File: src/rtl/cam_stream_emulator_pkg.sv
`default_nettype none
// +--------------------------------------------------------------------+
// | cam_pkg : sync codes and FSM state encoding shared with decoder    |
// | Revision: 1.0                                                      |
// +--------------------------------------------------------------------+
package cam_pkg;

  localparam logic [7:0] CODE_FS  = 8'hAA;
  localparam logic [7:0] CODE_LS  = 8'h2A;
  localparam logic [7:0] CODE_IMG = 8'h0D;
  localparam logic [7:0] CODE_LE  = 8'h4A;
  localparam logic [7:0] CODE_FE  = 8'hCA;

  localparam int NUM_LANES = 4;

  typedef enum logic [3:0] {
    ST_IDLE = 4'd0,
    ST_FS   = 4'd1,
    ST_LS   = 4'd2,
    ST_IMG  = 4'd3,
    ST_DGAP = 4'd4,
    ST_DATA = 4'd5,
    ST_LE   = 4'd6,
    ST_LGAP = 4'd7,
    ST_FE   = 4'd8,
    ST_FGAP = 4'd9
  } cam_state_e;

  // Non-code states map to zero so the sync line idles low.
  function automatic logic [7:0] code_for_state(input logic [3:0] st);
    case (st)
      ST_FS:   return CODE_FS;
      ST_LS:   return CODE_LS;
      ST_IMG:  return CODE_IMG;
      ST_LE:   return CODE_LE;
      ST_FE:   return CODE_FE;
      default: return 8'h00;
    endcase
  endfunction

endpackage
`default_nettype wire

File: src/rtl/cam_stream_emulator_if.sv
`default_nettype none
// +--------------------------------------------------------------------+
// | cam_stream_emulator_if : serial camera sync/data bus and status    |
// | Revision: 1.0                                                      |
// +--------------------------------------------------------------------+
interface cam_stream_emulator_if;

  logic       enable;
  logic       cam_sync;
  logic [3:0] cam_data;
  logic       frame_active;
  logic       frame_done;
  logic [7:0] frame_cnt;

  modport master (
    input  enable,
    output cam_sync, cam_data, frame_active, frame_done, frame_cnt
  );

  modport slave (
    output enable,
    input  cam_sync, cam_data, frame_active, frame_done, frame_cnt
  );

endinterface
`default_nettype wire

File: src/rtl/cam_stream_emulator_serializer.sv
`default_nettype none
// +--------------------------------------------------------------------+
// | cam_word_serializer : four 16-bit lanes shifted MSB first together |
// | Revision: 1.0                                                      |
// +--------------------------------------------------------------------+
module cam_word_serializer
  import cam_pkg::*;
(
  input  logic                             clk,
  input  logic                             reset_n,
  input  logic                             load_i,
  input  logic                             shift_i,
  input  logic [NUM_LANES-1:0][15:0]       words_i,
  output logic [NUM_LANES-1:0]             bits_o,
  output logic                             last_o
);

  logic [NUM_LANES-1:0][15:0] shreg_q, shreg_d;
  logic [3:0]                 cnt_q, cnt_d;

  always_comb begin
    shreg_d = shreg_q;
    cnt_d   = cnt_q;
    if (load_i) begin
      shreg_d = words_i;
      cnt_d   = 4'd0;
    end else if (shift_i) begin
      for (int k = 0; k < NUM_LANES; k++) begin
        shreg_d[k] = {shreg_q[k][14:0], 1'b0};
      end
      cnt_d = cnt_q + 4'd1;
    end
  end

  always_ff @(posedge clk) begin
    if (!reset_n) begin
      shreg_q <= '0;
      cnt_q   <= 4'd0;
    end else begin
      shreg_q <= shreg_d;
      cnt_q   <= cnt_d;
    end
  end

  for (genvar k = 0; k < NUM_LANES; k++) begin : g_msb
    assign bits_o[k] = shreg_q[k][15];
  end

  assign last_o = (cnt_q == 4'd15);

endmodule
`default_nettype wire

File: src/rtl/cam_stream_emulator.sv
`default_nettype none
// +--------------------------------------------------------------------+
// | cam_stream_emulator : synthetic camera frame source, serial output |
// | Revision: 1.0                                                      |
// +--------------------------------------------------------------------+
module cam_stream_emulator
  import cam_pkg::*;
#(
  parameter int LINES     = 4,
  parameter int WORDS     = 8,
  parameter int DATA_GAP  = 2,
  parameter int LINE_GAP  = 4,
  parameter int FRAME_GAP = 16
) (
  input  logic                  cam_out_clk,
  input  logic                  reset_n,
  cam_stream_emulator_if.master cam
);

  localparam logic [3:0] S_IDLE = ST_IDLE;
  localparam logic [3:0] S_FS   = ST_FS;
  localparam logic [3:0] S_LS   = ST_LS;
  localparam logic [3:0] S_IMG  = ST_IMG;
  localparam logic [3:0] S_DGAP = ST_DGAP;
  localparam logic [3:0] S_DATA = ST_DATA;
  localparam logic [3:0] S_LE   = ST_LE;
  localparam logic [3:0] S_LGAP = ST_LGAP;
  localparam logic [3:0] S_FE   = ST_FE;
  localparam logic [3:0] S_FGAP = ST_FGAP;

  localparam logic [5:0] LINE_LAST = 6'(LINES - 1);
  localparam logic [7:0] WORD_LAST = 8'(WORDS - 1);
  localparam logic [7:0] DGAP_LAST = 8'(DATA_GAP - 1);
  localparam logic [7:0] LGAP_LAST = 8'(LINE_GAP - 1);
  localparam logic [7:0] FGAP_LAST = 8'(FRAME_GAP - 1);

  logic [3:0] state_q, state_d;
  logic [2:0] bit_cnt_q, bit_cnt_d;
  logic [7:0] word_q, word_d;
  logic [5:0] line_q, line_d;
  logic [7:0] gap_q, gap_d;

  logic       cam_sync_q, cam_sync_d;
  logic [3:0] cam_data_q, cam_data_d;
  logic       frame_active_q, frame_active_d;
  logic       frame_done_q, frame_done_d;
  logic [7:0] frame_cnt_q, frame_cnt_d;

  logic                       ser_load;
  logic                       ser_shift;
  logic                       ser_last;
  logic [NUM_LANES-1:0]       ser_bits;
  logic [NUM_LANES-1:0][15:0] ser_words;
  logic [7:0]                 load_word;
  logic [7:0]                 code;
  logic                       code_last;

  always_ff @(posedge cam_out_clk) begin
    assert (LINES >= 1 && LINES <= 64 && WORDS >= 1 && WORDS <= 256 &&
            DATA_GAP >= 0 && DATA_GAP <= 15 && LINE_GAP >= 1 && LINE_GAP <= 255 &&
            FRAME_GAP >= 1 && FRAME_GAP <= 255)
      else $error("cam_stream_emulator: parameter out of range");
  end

  assign code_last = (bit_cnt_q == 3'd7);
  // Word loaded at DATA entry is word 0; inside DATA it is the next word.
  assign load_word = (state_q == S_DATA) ? word_q + 8'd1 : 8'd0;
  assign ser_shift = (state_q == S_DATA);

  for (genvar k = 0; k < NUM_LANES; k++) begin : g_lane
    assign ser_words[k] = {2'(k), line_q, load_word};
  end

  always_comb begin
    state_d   = state_q;
    bit_cnt_d = bit_cnt_q;
    word_d    = word_q;
    line_d    = line_q;
    gap_d     = gap_q;
    ser_load  = 1'b0;
    case (state_q)
      S_IDLE: begin
        if (cam.enable) begin
          state_d   = S_FS;
          bit_cnt_d = 3'd0;
          line_d    = 6'd0;
        end
      end
      S_FS, S_LS, S_LE, S_FE, S_IMG: begin
        bit_cnt_d = bit_cnt_q + 3'd1;
        gap_d     = 8'd0;
        if (code_last) begin
          case (state_q)
            S_FS:    state_d = S_LS;
            S_LS:    state_d = S_IMG;
            S_LE:    state_d = S_LGAP;
            S_FE:    state_d = S_FGAP;
            default: begin
              if (DATA_GAP == 0) begin
                state_d  = S_DATA;
                word_d   = 8'd0;
                ser_load = 1'b1;
              end else begin
                state_d = S_DGAP;
              end
            end
          endcase
        end
      end
      S_DGAP: begin
        gap_d = gap_q + 8'd1;
        if (gap_q == DGAP_LAST) begin
          state_d  = S_DATA;
          word_d   = 8'd0;
          ser_load = 1'b1;
        end
      end
      S_DATA: begin
        if (ser_last) begin
          if (word_q == WORD_LAST) begin
            state_d   = S_LE;
            bit_cnt_d = 3'd0;
          end else begin
            word_d   = word_q + 8'd1;
            ser_load = 1'b1;
          end
        end
      end
      S_LGAP: begin
        gap_d = gap_q + 8'd1;
        if (gap_q == LGAP_LAST) begin
          if (line_q == LINE_LAST) begin
            state_d = S_FE;
          end else begin
            state_d = S_LS;
            line_d  = line_q + 6'd1;
          end
        end
      end
      S_FGAP: begin
        gap_d = gap_q + 8'd1;
        if (gap_q == FGAP_LAST) begin
          state_d = cam.enable ? S_FS : S_IDLE;
          line_d  = 6'd0;
        end
      end
      default: state_d = S_IDLE;
    endcase
  end

  // Outputs are derived from the current state and registered, so every
  // output trails the FSM by exactly one cycle.
  always_comb begin
    code           = code_for_state(state_q);
    cam_sync_d     = code[~bit_cnt_q];
    cam_data_d     = (state_q == S_DATA) ? ser_bits : 4'h0;
    frame_active_d = (state_q != S_IDLE) && (state_q != S_FGAP);
    frame_done_d   = (state_q == S_FGAP) && (gap_q == 8'd0);
    frame_cnt_d    = frame_cnt_q + {7'd0, frame_done_d};
  end

  always_ff @(posedge cam_out_clk) begin
    if (!reset_n) begin
      state_q        <= S_IDLE;
      bit_cnt_q      <= 3'd0;
      word_q         <= 8'd0;
      line_q         <= 6'd0;
      gap_q          <= 8'd0;
      cam_sync_q     <= 1'b0;
      cam_data_q     <= 4'h0;
      frame_active_q <= 1'b0;
      frame_done_q   <= 1'b0;
      frame_cnt_q    <= 8'd0;
    end else begin
      state_q        <= state_d;
      bit_cnt_q      <= bit_cnt_d;
      word_q         <= word_d;
      line_q         <= line_d;
      gap_q          <= gap_d;
      cam_sync_q     <= cam_sync_d;
      cam_data_q     <= cam_data_d;
      frame_active_q <= frame_active_d;
      frame_done_q   <= frame_done_d;
      frame_cnt_q    <= frame_cnt_d;
    end
  end

  cam_word_serializer u_ser (
    .clk     (cam_out_clk),
    .reset_n (reset_n),
    .load_i  (ser_load),
    .shift_i (ser_shift),
    .words_i (ser_words),
    .bits_o  (ser_bits),
    .last_o  (ser_last)
  );

  assign cam.cam_sync     = cam_sync_q;
  assign cam.cam_data     = cam_data_q;
  assign cam.frame_active = frame_active_q;
  assign cam.frame_done   = frame_done_q;
  assign cam.frame_cnt    = frame_cnt_q;

endmodule
`default_nettype wire
File: src/flat_wrapper.sv
// flat-port wrapper written by rule: the top's interface ports become plain ports
module cam_stream_emulator_flat import cam_pkg::*;
#(
  parameter int LINES     = 4,
  parameter int WORDS     = 8,
  parameter int DATA_GAP  = 2,
  parameter int LINE_GAP  = 4,
  parameter int FRAME_GAP = 16
)
  (cam_out_clk, reset_n, cam_enable, cam_cam_sync, cam_cam_data, cam_frame_active, cam_frame_done, cam_frame_cnt);
  cam_stream_emulator_if cam_i ();
  input  logic cam_out_clk;
  input  logic reset_n;
  input wire logic [$bits(cam_i.enable)-1:0] cam_enable;
  output wire logic [$bits(cam_i.cam_sync)-1:0] cam_cam_sync;
  output wire logic [$bits(cam_i.cam_data)-1:0] cam_cam_data;
  output wire logic [$bits(cam_i.frame_active)-1:0] cam_frame_active;
  output wire logic [$bits(cam_i.frame_done)-1:0] cam_frame_done;
  output wire logic [$bits(cam_i.frame_cnt)-1:0] cam_frame_cnt;
  assign cam_i.enable = cam_enable;
  assign cam_cam_sync = cam_i.cam_sync;
  assign cam_cam_data = cam_i.cam_data;
  assign cam_frame_active = cam_i.frame_active;
  assign cam_frame_done = cam_i.frame_done;
  assign cam_frame_cnt = cam_i.frame_cnt;
  cam_stream_emulator #(.LINES(LINES), .WORDS(WORDS), .DATA_GAP(DATA_GAP), .LINE_GAP(LINE_GAP), .FRAME_GAP(FRAME_GAP)) u_core (.cam_out_clk(cam_out_clk), .reset_n(reset_n), .cam(cam_i));
endmodule
File: config.mk
export PLATFORM = ihp-sg13g2
export DESIGN_NAME = cam_stream_emulator_flat
export DESIGN_NICKNAME = d
export VERILOG_FILES = /design/src/rtl/cam_stream_emulator_pkg.sv /design/src/rtl/cam_stream_emulator_if.sv /design/src/rtl/cam_stream_emulator_serializer.sv /design/src/rtl/cam_stream_emulator.sv /design/src/flat_wrapper.sv
export SDC_FILE = /design/constraint.sdc
export NUM_CORES = 1
export LEC_CHECK = 0
export BUFFER_PORTS_ARGS = -buffer_cell sg13g2_buf_2
export CORE_UTILIZATION = 42
export CTS_BUF_LIST = sg13g2_buf_4 sg13g2_buf_8
export DETAILED_ROUTE_END_ITERATION = 10
export MAX_ROUTING_LAYER = Metal4
export SLEW_MARGIN = 25
export SYNTH_ARGS = -nofsm -noshare
export SYNTH_HDL_FRONTEND = slang
export SYNTH_SLANG_ARGS = --single-unit
File: constraint.sdc
create_clock -name cam_out_clk -period 1.2 [get_ports cam_out_clk]
set_clock_uncertainty 0.05 [all_clocks]
set_input_delay 0.12 -clock cam_out_clk [delete_from_list [all_inputs] [get_ports cam_out_clk]]
set_output_delay 0.12 -clock cam_out_clk [all_outputs]
set_load 0.005 [all_outputs]
======== After elaboration in Yosys (flattened, before gate mapping) ========
Index checks and enable logic that the tools add are counted.
cells by class
  add/sub/neg operators ................... 6
  order comparisons ....................... 1
  eq/ne operators ......................... 26
  mux-type cells .......................... 35
  bitwise operators ....................... 2
  reduce and logical (&&, ||, !) cells .... 18
operator list
  cell                 count
  $mux 64              2
  $pmux 8 s5           1
  $mux 4               8
  $mux 8               4
  $pmux 8 s2           2
  $mux 6               4
  $pmux 4 s6           1
  $pmux 6 s3           1
  $add 8x1->8 const B  2
  $eq 4x3->1 const B   4
  $pmux 4 s4           1
  $eq 4x4->1 const B   3
  $ne 2x2->1 const B   5
  $mux 3               3
  $pmux 3 s3           1
  $add 8x1->8          1
  $eq 4x2->1 const B   2
  $eq 8x1->1 const B   1
  $eq 8x2->1 const B   1
  $eq 8x3->1 const B   1
  $eq 8x4->1 const B   1
  $logic_not 8->1      1
  $ne 2x1->1 const B   4
  $reduce_and 4->1     2
  24 further kinds     32
word-level totals
  bits in registers ....................... 112
  bits of input ports ..................... 3
  output and inout bits ................... 15

======== Longest topological paths before layout ========
Gate-level depths: netlist of run 1.
  word-level depth ........................ 5
  depth in mapped cells ................... 8

======== By module ========
From an unflattened synthesis of run 1, not the netlist that was laid out.
second synthesis, totals
  cell total of the unflattened synthesis .. 709
  area, all modules ....................... 11482.9 um^2
by module, submodules not included
  module               times used  cells an instance  area each (um^2)  seq. area each (um^2)
  cam_word_serializer  1           378                6510.1            3331.2
  cam_stream_emulator  1           331                4972.9            2155.5

======== Least setup slack after synthesis of run 1 ========
OpenSTA, ideal clock, no wires.
  kind .................................... register to register
  from .................................... register u_core.word_q[0]
  to ...................................... register u_core.state_q[1]
  library setup time ...................... 0.138 ns
  data arrival time ....................... 1.107 ns
  required time ........................... 1.012 ns
  setup slack ............................. -0.095 ns
  cell stages (with the launch flop) ...... 8
  buffers on the path ..................... 1
  cell sequence ........................... dfrbpq_1 and3_1 buf_8 nand4_1 a21o_1 a221oi_1 nand3_1 a221oi_1
between the ends
  word-level cells in the longest chain between the ends .. 3
ends and longest elaborated chain
  item                        line                        text
  start: declaration          cam_stream_emulator.sv:39   logic [7:0] word_q, word_d;
  start signal: assignment    cam_stream_emulator.sv:177  word_q <= word_d;
  $eq 8x3->1                  cam_stream_emulator.sv:120  if (word_q == WORD_LAST) begin
  $ne 2x2->1 (no line)        n/a
  $reduce_and 7->1 (no line)  n/a
  end signal: assignment      cam_stream_emulator.sv:175  state_q <= state_d;
  end: declaration            cam_stream_emulator.sv:37   logic [3:0] state_q, state_d;
Every way passes these cells.
A chain may end at the register's enable or synchronous reset.

======== Final worst setup path of run 1 ========
  from .................................... register u_core.state_q[2]
  to ...................................... register u_core.line_q[5]
between the ends
  word-level cells in the longest chain between the ends .. 3
ends and longest elaborated chain
  item                                          line                        text
  $eq 4x4->1 (tied with other cells)            cam_stream_emulator.sv:81   case (state_q)
  $ne 2x1->1 (no line) (tied with other cells)  n/a
  $reduce_and 5->1 (no line)                    n/a
  end signal: assignment                        cam_stream_emulator.sv:178  line_q <= line_d;
  end: declaration                              cam_stream_emulator.sv:40   logic [5:0] line_q, line_d;
Several ways; a longest one is shown, not always the timed one.

==> results of run 1 <==
[power breakdown]
part           switching, mW  total, mW  internal (mW)
Combinational          0.656       1.20          0.541
Sequential            0.0589       3.27           3.22
Clock                  0.665       1.70           1.03
[Yosys cell counts (all sizes together)]
cell type	count	share of area (%)
xnor2	17	3.7
nor2	45	5.0
nand3b	5	0.94
nand3	16	2.2
nand2	45	4.9
nand2b	13	1.8
tiehi	1	0.11
or2	9	1.3
buf	19	3.1
a22oi	16	2.6
a21o	7	1.3
xor2	10	2.2
or3	1	0.19
and3	9	1.7
nand4	4	0.65
o21ai	20	2.7
and2	20	2.7
nor4	6	1.3
a221oi	8	1.7
inv	15	1.2
nor2b	8	1.1
dfrbpq	68	50
a21oi	42	5.8
nor3	12	1.7
and4	3	0.65
[worst max-delay path: stages (launching register included)]
cell      delay [ns]
dfrbpq_2        0.22
nand3b_1        0.18
nor2_2          0.13
a221oi_1        0.16
nor3_2          0.14
buf_8           0.11
nand3_1         0.07
a221oi_1        0.17
[stage by stage]
step	power (mW)	utilization (%)	cell area, sq um	hold slack (ns)
floorplan	3.87	-	7230	0.205
global placement	4.25	51.4	8100	0.213
detailed placement	4.27	51.4	8100	0.215
CTS	6.10	56.8	8940	0.0315
global route	6.46	59.1	9300	0.0387
finish	6.17	59.1	9300	0.0551
[state kept, by name, indices dropped and copies added, names as in the netlist, 3 cells and up]
signal / flops
u_core.u_ser.shreg_q: 16
u_core.cam.frame_cnt: 8
u_core.gap_q: 8
u_core.word_q: 8
u_core.line_q: 6
u_core.cam.cam_data: 4
u_core.state_q: 4
u_core.u_ser.bits_o: 4
u_core.u_ser.cnt_q: 4
u_core.bit_cnt_q: 3
[layer usage]
layer / up-vias / GRT usage, % / wire length, um
Metal5: - / - / 0
Metal4: 0 / 0.139 / 523
Metal3: 103 / 10.3 / 5280
Metal2: 1551 / 17.5 / 7010
Metal1: 1910 / - / -
[how the worst min path moves through the flow]
stage                                              to  slack (ns)  cells past startpoint
CTS                    u_core.state_q[0]$_SDFFE_PN0P_        0.03                      3
detailed placement  u_core.cam.cam_data[3]$_SDFF_PN0_        0.21                      1
floorplan           u_core.cam.cam_data[0]$_SDFF_PN0_        0.20                      1
global placement    u_core.cam.cam_data[1]$_SDFF_PN0_        0.21                      1
global route           u_core.state_q[0]$_SDFFE_PN0P_        0.04                      3
finish                 u_core.state_q[0]$_SDFFE_PN0P_        0.06                      3
[logic make-up (layout without fill, tap and decap cells)]
family,count (synthesis),count (layout),synth area share [%]
AO/OA/AOI/OAI,93,93,14.2
other,1,68,0.108
flip-flops,68,68,49.5
XOR/XNOR,27,27,5.83
AND/OR/NAND/NOR,196,196,26.0
buffers and inverters,34,210,4.34
[timing repair]
item,4_1_cts,5_1_grt
hold buffers,1,0
setup endpoints to repair,65,62
resized for setup,51,51
pin swaps,48,32
setup buffers,15,18
endpoints found under the hold margin,1,0
[area by class of cell]
cell class | instances | area (sq um)
Clock buffer | 17 | 392
Clock inverter | 12 | 65.3
Fill cell | 852 | 6440
Inverter | 15 | 85.3
Multi-Input combinational cell | 316 | 3350
Sequential cell | 68 | 3350
Tie cell | 68 | 494
Timing Repair Buffer | 166 | 1570
==> impl_metrics.yaml, run 1 <==
clocking:
  clkTransAtPathRegs_ns: 0.03
  cts_tree: "built"
  clock_latency_ns: 0.33
  cts_sinks: 68
  htree_levels: 4
  cts_buffer_depth: 2
  numCtsBuffers: 17
  clockRootBuffer: "buf_4"
hold_path:
  min_from: "cam_enable"
  min_path_type: "primary input to flip-flop"
route:
  routed_wl_um: 12800
  ant_nets: 0
  vias_per_cell: 5.38
  drtPass1Iterations: 5
  drt_iter0_drc: 215
  wl_per_cell_um: 19.4
  drc: 0
  vias: 3564
finish:
  syn_to_final_growth_pct: 38.3
  layout.cells.most_common: "buf_1"
  final_cell_mix: "buf_1 (104), tiehi (68), dfrbpq_1 (60)"
  antennaDiodeCount: 0
  drive_above_1_share_pct: 23.6
  nNetsFinal: 655
  instances_no_fill: 662
grt:
  grt_usage_pct: 9.39
  grt_max_degree: 17
  grt_pass1_wl_um: 20700
  overflow: 0
  grt_antenna_before_repair: 0
  grt_pass1_vias: 3582
setup_path:
  regToRegEndpoint: "u_core.line_q[5]$_SDFFE_PN0P_"
  ff2ff_setup_slack_ns: -0.17
  crit_path_start: "u_core.state_q[2]$_SDFFE_PN0P_"
  worstSetupPathType: "flip-flop to flip-flop"
  crit_end: "u_core.line_q[5]$_SDFFE_PN0P_"
  cp_max_fo: 6
  ff2ff_path_depth: 7
  worstPathRequired_ns: 1.33
  reg2reg_from: "u_core.state_q[2]$_SDFFE_PN0P_"
  worst_ep_arrival_time_ns: 1.50
  cp-end-kind: "flip-flop"
  start_kind: "flip-flop"
synthesis:
  yosys_warnings: 1
  synth_seq_area_share_pct: 49.5
  synth.distinct_cells: 35
  synth_seq_cells: 68
  syn-cell-area_sq_um: 6730
  avgSynthCellArea_sq_um: 16.1
  syn-instance-count: 419
floorplanning:
  io_pins: 18
  start_util_pct: 42.7
  nWellTaps: 0
  rows: 33
  die_h_um: 162
  die-area_sq_um: 26100
  fp.dieW_um: 162
  core_area_sq_um: 15700
sta:
  fmax_mhz: 729
  worst_slack_ns: -0.171
  rsz0062_at_grt: "true"
  fin_tns_setup_ns: -4.19
  max-slew-margin-rel_pct: 89.3
  timing.final.crit_share_pct: 114
  fanout_violations: 1
  min_period_ns: 1.37
  slew_violations: 0
  tightestPinTransition_ns: 0.269
  setup_violations: 55
  hold_violations: 0
placed_design:
  dp_cells: 601
  globalplace.congestion: 0.582
  pre_cts_slack_ns: -0.157
  dp_hpwl_um: 9160
  portBuffers: 17
power:
  peakVddDrop_mv: 8.95
  p_leak_nw: 459
  power_density_nw_per_um2: 663
job:
  drv_cap: 0
outcome:
  outcome: "finished with violations"
  violations: "fanout limit, setup timing"
(Power assumes the default switching activity.)
==> run 2, diff against run 1 <==
==> constraint.sdc (replaced) <==
create_clock -name cam_out_clk -period 1.2 [get_ports cam_out_clk]
set_clock_uncertainty 0.05 [all_clocks]
set_input_delay 0.24 -clock cam_out_clk [delete_from_list [all_inputs] [get_ports cam_out_clk]]
set_output_delay 0.24 -clock cam_out_clk [all_outputs]
set_load 0.005 [all_outputs]
==> impl_metrics.yaml, run 2 (synthesis results as in run 1) <==
outcome:
  outcome: "finished with violations"
  violations: "fanout limit, setup timing"
setup_path:
  reg2reg_from: "u_core.gap_q[6]$_SDFFE_PN0P_"
  crit_path_start: "u_core.gap_q[6]$_SDFFE_PN0P_"
  worstSetupPathType: "flip-flop to flip-flop"
  cp_cell_sequence: "nor4_2, buf_2, and3_1, a22oi_1, buf_4, a21o_1, a22oi_1, nor2_1"
  critical_path.slowest_cell: "nor4_2"
  cp.buffers_inverters: 2
  path_depth: 8
  start_kind: "flip-flop"
  crit_family: "simple AND/OR/NAND/NOR gates"
  max_stage_delay_ns: 0.22
  ff2ff_path_depth: 8
  cp_max_fo: 8
  cp-end-kind: "flip-flop"
  worstPathRequired_ns: 1.36
  worst_ep_arrival_time_ns: 1.51
  critPathMostFrequentCell: "a22oi_1"
route:
  drc: 0
  routed_wl_um: 12600
  drt_iter0_drc: 180
  vias: 3465
  vias_per_cell: 5.36
  ant_nets: 0
  drtPass1Iterations: 4
  wl_per_cell_um: 19.6
clocking:
  cts_tree: "built"
  clkTransAtPathRegs_ns: 0.03
  postCtsHoldBufs: 0
  cts_buffer_depth: 2
  clockRootBuffer: "buf_4"
  clock_latency_ns: 0.34
  numCtsBuffers: 17
  cts_sinks: 68
  htree_levels: 4
finish:
  layout.cells.most_common: "buf_1"
  instances_no_fill: 646
  regMostFlops: "u_core.u_ser.shreg_q"
  drive_above_1_share_pct: 20.6
  largest_reg_flops: 16
  syn_to_final_growth_pct: 33.7
  antennaDiodeCount: 0
  final_cell_mix: "buf_1 (97), tiehi (68), dfrbpq_1 (59)"
  nNetsFinal: 639
grt:
  grt_pass1_wl_um: 21000
  overflow: 0
  grt_pass1_vias: 3589
  grt_max_degree: 17
  grt_usage_pct: 9.53
  grt_antenna_before_repair: 0
floorplanning:
  die-area_sq_um: 26100
  rows: 33
  nWellTaps: 0
  start_util_pct: 42.7
  die_h_um: 162
  io_pins: 18
  fp.dieW_um: 162
  core_area_sq_um: 15700
power:
  power_density_nw_per_um2: 679
  p_sw_share_pct: 21.9
  pwr-share-comb_pct: 18.7
  power_switching_mw: 1.34
  power.share.clock_pct: 27.8
  peakVddDrop_mv: 16.0
  p_leak_nw: 464
  internal_power_mw: 4.77
  pwr-share-seq_pct: 53.6
sta:
  setup_violations: 50
  min_period_ns: 1.35
  timing.final.crit_share_pct: 112
  fmax_mhz: 743
  slew_violations: 0
  max-slew-margin-rel_pct: 89.7
  hold_violations: 0
  rsz0062_at_grt: "true"
  worst_slack_ns: -0.146
  fanout_violations: 1
  tightestPinTransition_ns: 0.257
placed_design:
  pre_cts_slack_ns: -0.184
  portBuffers: 17
  globalplace.congestion: 0.587
  dp_cells: 604
  dp_hpwl_um: 9490
hold_path:
  holdPathStages: 4
  min_from: "reset_n"
  min_path_type: "primary input to flip-flop"
job:
  drv_cap: 0
-- run 2: area by class of cell --
class	instances	area, sq um
multi-input combinational	316	3290
clock buffer	17	392
sequential	68	3350
inverter	15	83.5
clock inverter	12	65.3
tie	68	494
timing repair buffer	150	1320
fill	884	6750
-- run 2: power by group through the flow --
stage	sequential (mW)	clock, mW	combinational [mW]
2_1_floorplan	3.28	0	0.597
3_3_place_gp	3.29	0	0.975
3_5_place_dp	3.30	0	1.00
4_1_cts	3.27	1.73	1.06
5_1_grt	3.28	1.84	1.25
6_report	3.27	1.69	1.14
-- run 2: worst paths after layout --
check                                        to  slack (ns)
max               u_core.word_q[4]$_SDFFE_PN0P_       -0.15
min          u_core.cam.frame_cnt[6]$_SDFF_PN0_        0.22
max reg2reg       u_core.word_q[4]$_SDFFE_PN0P_       -0.15
min reg2reg   u_core.cam.cam_data[3]$_SDFF_PN0_        0.22
-- run 2: what timing repair did --
| item | CTS | global route |
|---|---|---|
| setup endpoints to repair | 64 | 65 |
| gates resized for setup | 41 | 29 |
| pin swaps | 49 | 11 |
| setup buffers | 8 | 7 |
-- run 2: routing by layer --
metal   global-route usage, %  wire length, um  vias up
Metal2                   17.9             7200     1500
Metal5                      -                0        -
Metal3                   10.2             5080       78
Metal4                  0.330              355        0
Metal1                      -                -     1887
-- run 2: stage by stage --
step           hold slack, ns  TNS [ns]  area (sq um)  utilization, %  power [mW]
2_1_floorplan           0.205    -0.171          7230               -        3.87
4_1_cts                 0.216     -4.21          8840            56.2        6.06
3_5_place_dp            0.214     -5.06          8130            51.6        4.30
6_report                0.220     -3.96          9000            57.1        6.11
3_3_place_gp            0.214     -3.42          8130            51.6        4.27
5_1_grt                 0.232     -9.37          9000            57.1        6.37
-- run 2: worst reg2reg max path, stage by stage (launching register included) --
cell	delay, ns
dfrbpq_2	0.19
nor4_2	0.22
buf_2	0.14
and3_1	0.15
a22oi_1	0.08
buf_4	0.12
a21o_1	0.12
a22oi_1	0.10
nor2_1	0.06
==> run 3, diff against run 2 <==
- CAP_MARGIN: unset -> 20
- CORE_UTILIZATION: 42 -> 45
- PLACE_DENSITY: unset -> 0.66
==> impl_metrics.yaml, run 3 (synthesis results as in run 1) <==
setup_path:
  start_kind: "flip-flop"
  max_stage_delay_ns: 0.23
  cp-end-kind: "flip-flop"
  worstSetupPathType: "flip-flop to flip-flop"
  critical_path.slowest_cell: "dfrbpq_2"
  worstPathRequired_ns: 1.37
  cp_cell_sequence: "buf_8, nor2b_2, buf_2, and3_1, a22oi_1, buf_4, buf_8, nand2b_1, o21ai_1, and2_1"
  cp_max_fo: 5
  worst_ep_arrival_time_ns: 1.54
  critPathMostFrequentCell: "buf_8"
clocking:
  cts_buffer_depth: 2
  numCtsBuffers: 17
  cts_tree: "built"
  clockRootBuffer: "buf_4"
  clock_latency_ns: 0.33
  cts_sinks: 68
  clkTransAtPathRegs_ns: 0.04
  htree_levels: 4
  postCtsHoldBufs: 0
floorplanning:
  rows: 31
  start_util_pct: 47.1
  io_pins: 18
  nWellTaps: 0
  die-area_sq_um: 24700
  core_area_sq_um: 14300
  fp.dieW_um: 157
  die_h_um: 157
sta:
  min_period_ns: 1.38
  max-slew-margin-rel_pct: 91.8
  fmax_mhz: 726
  rsz0062_at_grt: "true"
  hold_violations: 0
  fanout_violations: 1
  slew_violations: 0
  worst_slack_ns: -0.178
  setup_violations: 60
  hold_ws_ns: 0.0460
  timing.final.crit_share_pct: 115
  tightestPinTransition_ns: 0.206
finish:
  n_fill_cell: 750
  largest_reg_flops: 16
  regArea_sq_um: 3340
  antennaDiodeCount: 0
  layout.cells.most_common: "buf_1"
  regMostFlops: "u_core.u_ser.shreg_q"
  syn_to_final_growth_pct: 39.5
  final_cell_mix: "buf_1 (111), tiehi (68), dfrbpq_1 (61)"
  nNetsFinal: 663
  fin_util_pct: 65.7
  multi_input_area_sq_um: 3330
  drive_above_1_share_pct: 22.1
grt:
  overflow: 0
  grt_usage_pct: 9.76
  grt_pass1_wl_um: 20800
  grt_pass1_vias: 3664
  grt_max_degree: 17
  grt_antenna_before_repair: 0
route:
  drtPass1Iterations: 4
  drc: 0
  vias_per_cell: 5.25
  ant_nets: 0
  wl_per_cell_um: 18.2
  routed_wl_um: 12300
  vias: 3532
  drt_iter0_drc: 200
placed_design:
  globalplace.congestion: 0.571
  dp_hpwl_um: 8860
  portBuffers: 17
outcome:
  violations: "fanout limit, setup timing"
  outcome: "finished with violations"
power:
  power_density_nw_per_um2: 655
  total_power_mw: 6.14
  peakVddDrop_mv: 14.1
  p_leak_nw: 357
hold_path:
  min_path_type: "primary input to flip-flop"
job:
  drv_cap: 0
run 3: changes by cell type in the layout (fill, tap and decap cells not counted), sizes merged:
cell | previous run | this run
inv | 27 | 30
buf | 167 | 191
run 3: area by class of cell:
type	instances	share of cell area [%]
clock buffers	17	4.18
tie cells	68	5.26
inverters	15	0.870
clock inverters	15	0.870
multi-input cells	316	35.5
flip-flops and latches	68	35.6
repair buffers	174	17.7
run 3: layer usage:
| metal | track usage [%] | vias up | routed length (um) |
|---|---|---|---|
| Metal3 | 10.9 | 55 | 5200 |
| Metal2 | 18.0 | 1556 | 6820 |
| Metal1 | - | 1921 | - |
| Metal5 | - | - | 0 |
| Metal4 | 0 | 0 | 256 |
run 3: worst paths after layout:
check,start,end,slack (ns),cells past startpoint
min reg2reg,u_core.u_ser.bits_o[1]$_SDFFE_PP0P_,u_core.cam.cam_data[1]$_SDFF_PN0_,0.23,1
max reg2reg,u_core.state_q[2]$_SDFFE_PN0P_,u_core.u_ser.shreg_q[9]$_SDFFE_PN0P_,-0.18,10
min,reset_n,u_core.u_ser.bits_o[3]$_SDFFE_PN0P_,0.05,2
max,u_core.state_q[2]$_SDFFE_PN0P_,u_core.u_ser.shreg_q[9]$_SDFFE_PN0P_,-0.18,10
run 3: power breakdown:
part / switching [mW] / internal (mW)
sequential: 0.0462 / 3.21
combinational: 0.626 / 0.536
clock: 0.679 / 1.04
total: 1.35 / 4.79
run 3: what timing repair did:
action / in CTS / in global routing
pin swaps: 49 / 38
cloned: 0 / 0
endpoints found under the setup margin: 62 / 65
setup buffers: 23 / 19
resized for setup: 61 / 35
run 3: critical path, delay by kind of cell (launching register included):
kind,cells,cell delay (ns)
compound gates,2,0.16
simple gates,4,0.45
flops,1,0.23
buf+inv,4,0.38
run 3: through the flow:
step	setup TNS, ns	cells	cell area (sq um)	setup WS (ns)
finish	-6.41	673	9380	-0.178
global route	-11.75	673	9380	-0.275
CTS	-4.36	658	9090	-0.176
detailed placement	-6.55	604	8120	-0.187
global placement	-5.36	604	8120	-0.173
floorplan	-0.171	486	7230	-0.0525
